--- src/rtl/core_frame_sequencer.sv ---
// Per-core instruction frame receiver.
// Captures a whole frame from the scheduler broadcast bus on this core's start
// bit, optionally loads R0, then hands the frame's instructions to the core
// pipeline one at a time under valid/ready. After the last transfer (or a STOP
// opcode) it waits for the pipeline to go idle before reporting ready again.
module core_frame_sequencer #(
    parameter int       INSN_WIDTH     = 16,
    parameter int       INSN_PER_FRAME = 16,
    parameter int       REG_WIDTH      = 8,
    parameter int       OPC_MSB        = 15,
    parameter logic [3:0] STOP_OPC     = 4'hF
) (
    input  logic                                 clk,
    input  logic                                 reset,
    input  logic                                 start_i,
    input  logic [INSN_WIDTH*INSN_PER_FRAME-1:0] insn_data_i,
    input  logic                                 init_r0_en_i,
    input  logic [REG_WIDTH-1:0]                 init_r0_i,
    output logic                                 ready_o,
    output logic                                 insn_valid_o,
    output logic [INSN_WIDTH-1:0]                insn_o,
    input  logic                                 insn_ready_i,
    input  logic                                 pipe_idle_i,
    output logic                                 r0_we_o,
    output logic [REG_WIDTH-1:0]                 r0_wdata_o,
    output logic                                 proto_err_o
);

    localparam int FRAME_W = INSN_WIDTH * INSN_PER_FRAME;
    localparam int IDX_W   = (INSN_PER_FRAME > 1) ? $clog2(INSN_PER_FRAME) : 1;
    localparam logic [IDX_W-1:0] LAST_IDX = IDX_W'(INSN_PER_FRAME - 1);

    typedef enum logic [1:0] {
        S_IDLE  = 2'd0,
        S_ISSUE = 2'd1,
        S_DRAIN = 2'd2
    } state_t;

    state_t                 state_q, state_d;
    logic [FRAME_W-1:0]     frame_q;
    logic [IDX_W-1:0]       idx_q, idx_d;
    logic                   r0_we_q, r0_we_d;
    logic [REG_WIDTH-1:0]   r0_wdata_q, r0_wdata_d;
    logic                   proto_err_q, proto_err_d;
    logic                   frame_load;
    logic [INSN_WIDTH-1:0]  cur_insn;

    // Slot currently pointed at; stays stable while idx is held during a stall.
    assign cur_insn = frame_q[idx_q*INSN_WIDTH +: INSN_WIDTH];

    assign r0_we_o     = r0_we_q;
    assign r0_wdata_o  = r0_wdata_q;
    assign proto_err_o = proto_err_q;

    // Next-state and output decode; ready/valid/insn come straight from registered state.
    always_comb begin
        state_d      = state_q;
        idx_d        = idx_q;
        r0_we_d      = 1'b0;
        r0_wdata_d   = r0_wdata_q;
        proto_err_d  = proto_err_q | (start_i && (state_q != S_IDLE));
        frame_load   = 1'b0;
        ready_o      = 1'b0;
        insn_valid_o = 1'b0;
        insn_o       = '0;
        case (state_q)
            S_IDLE: begin
                ready_o = 1'b1;
                if (start_i) begin
                    frame_load = 1'b1;
                    idx_d      = '0;
                    state_d    = S_ISSUE;
                    if (init_r0_en_i) begin
                        r0_we_d    = 1'b1;
                        r0_wdata_d = init_r0_i;
                    end
                end
            end
            S_ISSUE: begin
                insn_valid_o = 1'b1;
                insn_o       = cur_insn;
                if (insn_ready_i) begin
                    if ((idx_q == LAST_IDX) || (cur_insn[OPC_MSB -: 4] == STOP_OPC)) begin
                        state_d = S_DRAIN;
                    end else begin
                        idx_d = idx_q + 1'b1;
                    end
                end
            end
            S_DRAIN: begin
                if (pipe_idle_i) begin
                    state_d = S_IDLE;
                end
            end
            default: begin
                state_d = S_IDLE;
            end
        endcase
    end

    // Control state register with synchronous reset.
    always_ff @(posedge clk) begin
        if (reset) begin
            state_q     <= S_IDLE;
            idx_q       <= '0;
            r0_we_q     <= 1'b0;
            r0_wdata_q  <= '0;
            proto_err_q <= 1'b0;
        end else begin
            state_q     <= state_d;
            idx_q       <= idx_d;
            r0_we_q     <= r0_we_d;
            r0_wdata_q  <= r0_wdata_d;
            proto_err_q <= proto_err_d;
        end
    end

    // Frame storage, written only when a start is accepted in IDLE.
    always_ff @(posedge clk) begin
        if (frame_load) begin
            frame_q <= insn_data_i;
        end
    end

endmodule

--- config.mk ---
export PLATFORM = asap7
export DESIGN_NAME = core_frame_sequencer
export DESIGN_NICKNAME = d
export VERILOG_FILES = /design/src/rtl/core_frame_sequencer.sv
export SDC_FILE = /design/constraint.sdc
export NUM_CORES = 1
export LEC_CHECK = 0
export BUFFER_PORTS_ARGS = -buffer_cell BUFx2_ASAP7_75t_R
export CORE_ASPECT_RATIO = 2
export CORE_MARGIN = 0.75
export CORE_UTILIZATION = 50
export CORNER = TC
export CTS_CLUSTER_SIZE = 30
export DETAILED_ROUTE_END_ITERATION = 10
export HOLD_SLACK_MARGIN = 15.0
export PLACE_DENSITY = 0.71
export SLEW_MARGIN = 20
export SYNTH_ARGS = -nofsm -noshare
export SYNTH_HDL_FRONTEND = slang
export SYNTH_SLANG_ARGS = --single-unit
--- constraint.sdc ---
# times in ps, capacitances in fF
create_clock -name clk -period 640 [get_ports clk]
set_clock_uncertainty 5 [all_clocks]
set_input_delay 96 -clock clk [delete_from_list [all_inputs] [get_ports clk]]
set_output_delay 96 -clock clk [all_outputs]
set_load 0.5 [all_outputs]
# After elaboration in Yosys (flattened, before gate mapping)
# Cells that the tools add are included.
op_classes:
  n_eq_ne: 9
  shifts: 1
  add_sub_neg: 1
  bitwise: 3
  reduce_logical: 9
  mux: 15
ops:
  columns: ["op", "count"]
  rows:
  - ["$shiftx A256 B9 Y16", 1]
  - ["$mux W16", 1]
  - ["$mux W4", 3]
  - ["$ne A2 B2 Y1 const B", 5]
  - ["$eq A4 B4 Y1 const B", 2]
  - ["$mux W2", 4]
  - ["$pmux W4 S2", 1]
  - ["$reduce_and A4 Y1", 2]
  - ["$pmux W2 S3", 1]
  - ["$mux W1", 5]
  - ["$add A4 B1 Y4 const B", 1]
  - ["$reduce_bool A2 Y1", 2]
  - ["$reduce_and A3 Y1", 1]
  - ["$reduce_or A3 Y1", 1]
  - ["$eq A2 B1 Y1 const B", 1]
  - ["$eq A2 B2 Y1 const B", 1]
  - ["$logic_not A2 Y1", 1]
  - ["$not A1 Y1", 2]
  - ["$logic_and A1 B1 Y1", 1]
  - ["$logic_or A1 B1 Y1", 1]
  - ["$or A1 B1 Y1", 1]
totals:
  register_bits: 272
  out_inout_bits: 28
  wordCells: 44

# Depth between registers and ports, before layout
# Gate-level depths: netlist of the first run.
logic_depth:
  word_depth: 6
  ltp_mapped: 10
  mapped_depth_nobuf: 8

# Worst setup path after synthesis of the first run
# OpenSTA, ideal clock, no wires.
synth_path:
  path_kind: "register to output"
  startpoint: "reg idx_q[0]"
  endpoint: "out insn_o[10]"
  arrival_time_ps: 302.6
  setup_slack_ps: 236.4
  required_time_ps: 539.0
  n_path_buf: 4
  stages_incl_launch_ff: 9
  cell_sequence: "DFFHQNx1 -> BUFx3 -> BUFx3 -> BUFx2 -> BUFx2 -> NAND2x1 -> OA211x2 -> OA211x2 -> OA21x2"
synth_between:
  elab_chain_len: 2
synth_rtl:
  columns: ["element", "line", "text"]
  rows:
  - ["start: declaration", "41", "logic [IDX_W-1:0] idx_q, idx_d;"]
  - ["start signal: assignment", "111", "idx_q <= idx_d;"]
  - ["$shiftx A256 B9 Y16", "49", "assign cur_insn = frame_q[idx_q*INSN_WIDTH +: INSN_WIDTH];"]
  - ["$mux W16", "66", "case (state_q)"]
  - ["end: declaration", "21", "output logic [INSN_WIDTH-1:0] insn_o,"]
# Every way passes these cells.

# Final worst setup path of the first run
layout_path:
  startpoint: "reg idx_q[0]"
  endpoint: "out insn_o[2]"
# The elaborated chain is that of the path after synthesis.

==> summary.txt, run 1 <==
Die
  • Initial Utilization: between 50% and 60%
  • Die Ht: 28.37 microns
  • Die area: 423.8 sq um
  • Row cnt: 99
  • Io pins: 298
  • Die X: 14.94 microns
  • Core area: 358.0 sq um

CTS
  • Postcts setup bufs: 0
  • Worst-Skew Late Latency: approximately 84 ps
  • H-tree levels: 1
  • Clock slew at reported path FFs: 23 ps
  • Clock buffer depth: 3
  • CTS resizes: 0
  • CTS buffer count: 14
  • CTS tree: done
  • # hold bufs at CTS: 0
  • Clock sinks: about 270
  • CTS root buf: BUFx8

STA
  • Tcrit/Tclk final: between 90% and 100%
  • Tightest Pin Transition: 238.6 ps
  • Setup TNS: 0 ps
  • Count of pins over their slew limit: 0
  • Fin crit period: 608.9 ps
  • Rel. slew slack: around a quarter
  • Final setup viols: 0
  • Final worst slack: 31.06 ps
  • Fmax achieved: approximately 1600 MHz
  • Final hold vios: 0
  • RSZ-0062 raised after global routing: no

GRT
  • Vias in the first global route: 12.11k
  • GR Overflow Total: 0
  • Largest net degree at the start of global routing: 184
  • First-pass GRT wire length: 6.554 mm
  • Global Route Usage Sum: 12.30%

Final layout
  • Total Nets Final: around 1.9k
  • Post-Layout Cell Count: 1860
  • Most common cell after layout, fill and taps aside: AO21x1
  • Fraction of layout cells with a size suffix above 1: approximately 36%
  • # diodes: 0
  • Final instance area: approximately 210 sq um
  • Final Core Density: between 50% and 60%
  • Most frequent cells in the layout: AO21x1 (323), BUFx2 (298), DFFHQNx1 (270)
  • Layout area overhead: 15.05%

Run status
  • Status: completed

Place
  • Inst Count DP: ~1.8k
  • Hpwl dp: about 3.3 mm
  • Port buffer count: 297
  • Placed Area: 201.0 sq um
  • Final Wtd Congestion: 0.5962
  • Dpl ws: 169.0 ps

Synthesis
  • Post-synthesis sequential area ratio: 43.93%
  • Yosys reg bits: between 200 and 300
  • Distinct cells, synth: 29
  • Mean post-synth cell area: 0.1256 sq um
  • Cell count after synthesis: approximately 1.4k
  • Top cells by area, synth: DFFHQNx1 (44%), AO21x1 (16%), NOR2x1 (9.5%)
  • Post-Synthesis Net Count: 1707
  • Top cell type's share of synthesized area: 43.93%
  • Yosys synthesis warning count: 1
  • Area leader, netlist: DFFHQNx1
  • Mapped cell area: 180.5 sq um

Drt
  • WL M2: about 1.6 mm
  • WL/cell: 2.376 microns
  • Initial DRC count: 333
  • Routed Antenna Nets: 0
  • Post-Route WL: 4.419 mm
  • Vias: 12.83k
  • Max layer used: M5
  • M4 routed WL: 366 microns
  • DRC viols: 0
  • Drt pass-1 iters: 4
  • DR WL M3: approximately 2.3 mm
  • DR vias/cell: 6.898

Worst setup path
  • Crit end category: primary output
  • CP cell instances: BUFx10 > BUFx24 > NAND2x1 > OA211x2 > INVx1 > OA211x2 > OR3x1 > INVx1 > OA21x2 > BUFx2
  • Slowest CP cell: DFFHQNx3
  • Setup CP Type: flop to primary output
  • CP required: 539 ps
  • Worst path max stage delay: 75 ps
  • Highest net fanout along the worst path: slightly above 90
  • CP arrival: between 500 and 600 ps
  • CP startpoint kind: flop

Power
  • Pwr per Cell Area: 6289 mW/mm^2
  • VDD IR-drop max: 2439 uV
  • Leak: 174.0 nW

Min path
  • Hold Path Class: input pin to flop

Job
  • Max cap viols: 0
metrics by stage:
stage	hold slack, ps	power, mW
5_1_grt	19.74	1.339
3_5_place_dp	59.75	0.9637
4_1_cts	23.38	1.309
3_3_place_gp	59.60	0.9622
2_1_floorplan	58.34	0.8994
6_report	25.52	1.306
synthesized netlist by cell type:
master	n
AND2x2	124
AND2x4	2
AND3x1	13
AO21x1	323
AO21x2	1
AO22x1	8
AO33x2	4
AOI211x1	1
AOI21x1	5
AOI221x1	1
AOI22x1	2
BUFx12f	3
BUFx2	97
BUFx3	7
BUFx4f	1
BUFx6f	2
DFFHQNx1	272
INVx1	106
INVx2	1
INVx3	1
NAND2x1	86
NOR2x1	196
NOR2x2	1
OA211x2	103
OA21x2	18
OAI21x1	7
OR2x2	13
OR3x1	38
OR4x1	1
per-layer routing:
layer | vias to the layer above | track usage [%]
M1 | 5188 | -
M2 | 6745 | 25.46
M3 | 755 | 27.62
M4 | 143 | 2.607
M5 | 0 | 3.710
M6 | 0 | 0
M7 | - | 0
critical path, delay by kind of cell (launching register included):
kind,cells,cell delay [ps]
compound gates,3,91
simple gates,2,68
buf+inv,5,133
flops,1,75
cell type report:
| class | count | area (sq um) |
|---|---|---|
| fill | 1955 | 150.3 |
| multi-input combinational | 947 | 87.57 |
| sequential | 272 | 79.36 |
| timing repair buffer | 312 | 24.42 |
| tap | 198 | 5.774 |
| clock buffer | 21 | 5.672 |
| inverter | 108 | 4.768 |
| clock inverter | 2 | 0.1458 |
cells by family (layout without fill, tap and decap cells):
| group | count (synthesis) | in the layout | synth area share [%] |
|---|---|---|---|
| and+or+nand+nor | 474 | 474 | 23.07 |
| AOI/OAI and AO/OA | 473 | 473 | 25.43 |
| DFF | 272 | 272 | 43.93 |
| buffers and inverters | 218 | 443 | 7.559 |
where the power goes:
group	internal [mW]	switching [mW]
clock	0.188	0.170
combinational	0.169	0.128
sequential	0.603	0.0499
registers in the layout (all words and copies together), names as in the netlist:
| signal | count |
|---|---|
| state_q | 2 |
| r0_wdata_o | 8 |
| r0_we_o | 1 |
| idx_q | 4 |
| proto_err_o | 1 |
| frame_q | 256 |
final timing paths:
| check | from | to | slack [ps] | cells past startpoint |
|---|---|---|---|---|
| max | idx_q[0]$_SDFFE_PP0P_ | insn_o[2] | 31 | 10 |
| min | insn_data_i[34] | frame_q[34]$_DFFE_PP_ | 26 | 2 |
| max reg2reg | idx_q[0]$_SDFFE_PP0P_ | idx_q[0]$_SDFFE_PP0P_ | 139 | 10 |
| min reg2reg | frame_q[84]$_DFFE_PP_ | frame_q[84]$_DFFE_PP_ | 60 | 2 |
No activity file was read; power rests on OpenSTA's default activity.
==> run 2: changes to the inputs <==
--- a/config.mk
+++ b/config.mk
@@ -5,6 +5,7 @@
 export SDC_FILE = /design/constraint.sdc
 export NUM_CORES = 1
 export LEC_CHECK = 0
+export ABC_AREA = 1
 export BUFFER_PORTS_ARGS = -buffer_cell BUFx2_ASAP7_75t_R
 export CORE_ASPECT_RATIO = 2
 export CORE_MARGIN = 0.75
==> summary.txt, run 2 <==
CTS
  • CTS tree: done
  • H-tree levels: 1
  • CTS buffer count: 15
  • Clock slew at reported path FFs: 22 ps
  • Clock buffer depth: 3
  • Clock sinks: 272
  • # hold bufs at CTS: 0
  • CTS resizes: 0
  • Postcts setup bufs: 0
  • Worst-Skew Late Latency: 88 ps
  • CTS root buf: BUFx8

STA
  • Hold WS: 22.26 ps
  • RSZ-0062 raised after global routing: no
  • Tcrit/Tclk final: between 80% and 90%
  • Fmax achieved: 1764 MHz
  • Setup TNS: 0 ps
  • Final hold vios: 0
  • Count of pins over their slew limit: 36
  • Tightest Pin Transition: 335.2 ps
  • Final setup viols: 0
  • Final worst slack: around 73 ps
  • Rel. slew slack: -4.742%
  • Fin crit period: between 500 and 600 ps

GRT
  • First-pass GRT wire length: 6.726 mm
  • Largest net degree at the start of global routing: between 150 and 200
  • Vias in the first global route: 11.79k
  • Global Route Usage Sum: a little over an eighth
  • GR Overflow Total: 0

Run status
  • Failing checks: slew limit
  • Status: finished, violations left

Die
  • Die X: 14.82 microns
  • Die Ht: 28.13 microns
  • Core area: 351.5 sq um
  • Row cnt: 98
  • Io pins: 298
  • Initial Utilization: 50.45%
  • Die area: ~420 sq um

Final layout
  • Max reg flops: 256
  • Post-Layout Cell Count: 1760
  • Largest Register: frame_q
  • Layout area overhead: 14.86%
  • Most common cell after layout, fill and taps aside: AO21x1
  • Most frequent cells in the layout: AO21x1 (354), NOR2x1 (320), BUFx2 (300)
  • Total Nets Final: 1825
  • Fraction of layout cells with a size suffix above 1: about 29%
  • # diodes: 0

Synthesis
  • Commonest cells in the netlist: AO21x1 (354), NOR2x1 (320), DFFHQNx1 (272)
  • Asr flop ratio synth: 0%
  • Count leader, synth: AO21x1
  • Top cell type's share of synthesized area: 44.73%
  • Area leader, netlist: DFFHQNx1
  • Post-synthesis sequential area ratio: 44.73%
  • Yosys synthesis warning count: 1
  • Mean post-synth cell area: roughly 0.13 sq um
  • Post-Synthesis Net Count: 1608
  • Cell count after synthesis: 1338
  • Mapped cell area: approximately 180 sq um
  • Top cells by area, synth: DFFHQNx1 (45%), AO21x1 (17%), NOR2x1 (16%)
  • Distinct cells, synth: 24
  • Predominant post-synthesis flop cell: DFFHQNx1
  • Yosys reg bits: roughly 270

Worst setup path
  • Worst path max stage delay: 80 ps
  • Crit end category: primary output
  • CP cell instances: INVx2 > BUFx6f > AO21x1 > AO21x1 > OA211x2 > OR3x1 > AOI21x1 > BUFx2
  • Setup CP Type: flop to primary output
  • CP required: 539 ps
  • CP arrival: ~470 ps
  • Worst setup path startpoint: idx_q[1]$_SDFFE_PP0P_
  • CP startpoint kind: flop
  • Crit path buf inv count: 3
  • Crit-path leading delay family: compound AO/OA/AOI/OAI gates
  • Worst R2R Start: idx_q[1]$_SDFFE_PP0P_
  • Highest net fanout along the worst path: 38
  • Slowest CP cell: DFFHQNx2
  • Most used cell, CP: AO21x1

Power
  • VDD IR-drop max: 4497 uV
  • Clock power share: about an eighth
  • Leak: 163.6 nW
  • Pwr per Cell Area: 14110 mW/mm^2
  • Switching Fraction: 37.54%
  • Net switching power: 1.079 mW
  • Sequential share of power: 41.3%
  • Final Power: 2.874 mW
  • P_int: between 1.5 and 2 mW
  • Comb pwr share: 46.1%

Drt
  • Initial DRC count: ~440
  • Routed Antenna Nets: 0
  • DR vias/cell: a little over 7
  • Vias: 12.58k
  • Drt pass-1 iters: 4
  • WL/cell: 2.677 microns
  • DRC viols: 0
  • Post-Route WL: 4.711 mm

Place
  • Port buffer count: between 200 and 300
  • Final Wtd Congestion: between 0.6 and 0.7
  • Hpwl dp: around 3.6 mm
  • Inst Count DP: 1734
  • Dpl ws: 183.2 ps

Job
  • Max cap viols: 0

Min path
  • Hold Path Class: input pin to flop
  • Hold Crit Start: insn_data_i[46]
run 2: worst reg2reg max path, stage by stage (launching register included):
cell and delay, ps:
DFFHQNx2 84, INVx2 47, BUFx6f 41, OAI21x1 73, AOI21x1 20, OAI21x1 16, NAND2x1 30, NAND2x2 16
INVx2 10, AOI21x1 13, OAI21x1 31, NOR2x1 26, NOR2x2 14
run 2: kinds of logic (layout without fill, tap and decap cells):
| logic type | after synthesis | after routing | synth area share, % |
|---|---|---|---|
| and+or+nand+nor | 385 | 385 | 19.62 |
| DFF | 272 | 272 | 44.73 |
| AOI/OAI and AO/OA | 544 | 544 | 29.81 |
| buffers and inverters | 137 | 363 | 5.846 |
run 2: routing by layer:
| layer | global-route usage [%] | routed length (microns) | vias to the layer above |
|---|---|---|---|
| M1 | - | - | 4963 |
| M2 | 26.43 | 1527 | 6766 |
| M3 | 30.53 | 2548 | 707 |
| M4 | 3.136 | 423 | 148 |
| M5 | 4.430 | 211 | 0 |
| M6 | 0 | 0 | 0 |
| M7 | 0 | 0 | - |
run 2: metrics by stage:
| stage | area, sq um | util, % |
|---|---|---|
| after floorplan | 177.3 | - |
| after global placement | 197.5 | 56.20 |
| after detailed placement | 197.5 | 56.20 |
| after CTS | 203.7 | 57.94 |
| after global routing | 203.7 | 57.94 |
| final | 203.7 | 57.94 |
run 2: layout make-up:
class | count | area, sq um
clock buffer | 21 | 5.351
clock inverter | 5 | 0.7727
fill | 1948 | 147.8
inverter | 26 | 1.254
multi-input combinational | 929 | 87.64
sequential | 272 | 79.36
tap | 196 | 5.715
timing repair buffer | 311 | 23.58
run 2: path summary, 6_finish.rpt:
check                                 to  cells after the start  slack (ps)
setup / recovery               insn_o[9]                      8          73
hold / removal     frame_q[46]$_DFFE_PP_                      2          22
setup reg to reg   idx_q[0]$_SDFFE_PP0P_                     12         194
hold reg to reg   proto_err_o$_SDFF_PP0_                      2          62
run 2: power groups by stage:
stage               Combinational, mW  Clock, mW  Sequential, mW
floorplan                        1.16          0            1.15
global placement                 1.30          0            1.21
detailed placement               1.31          0            1.21
CTS                              1.32      0.364            1.19
global route                     1.38      0.377            1.20
finish                           1.33      0.362            1.19
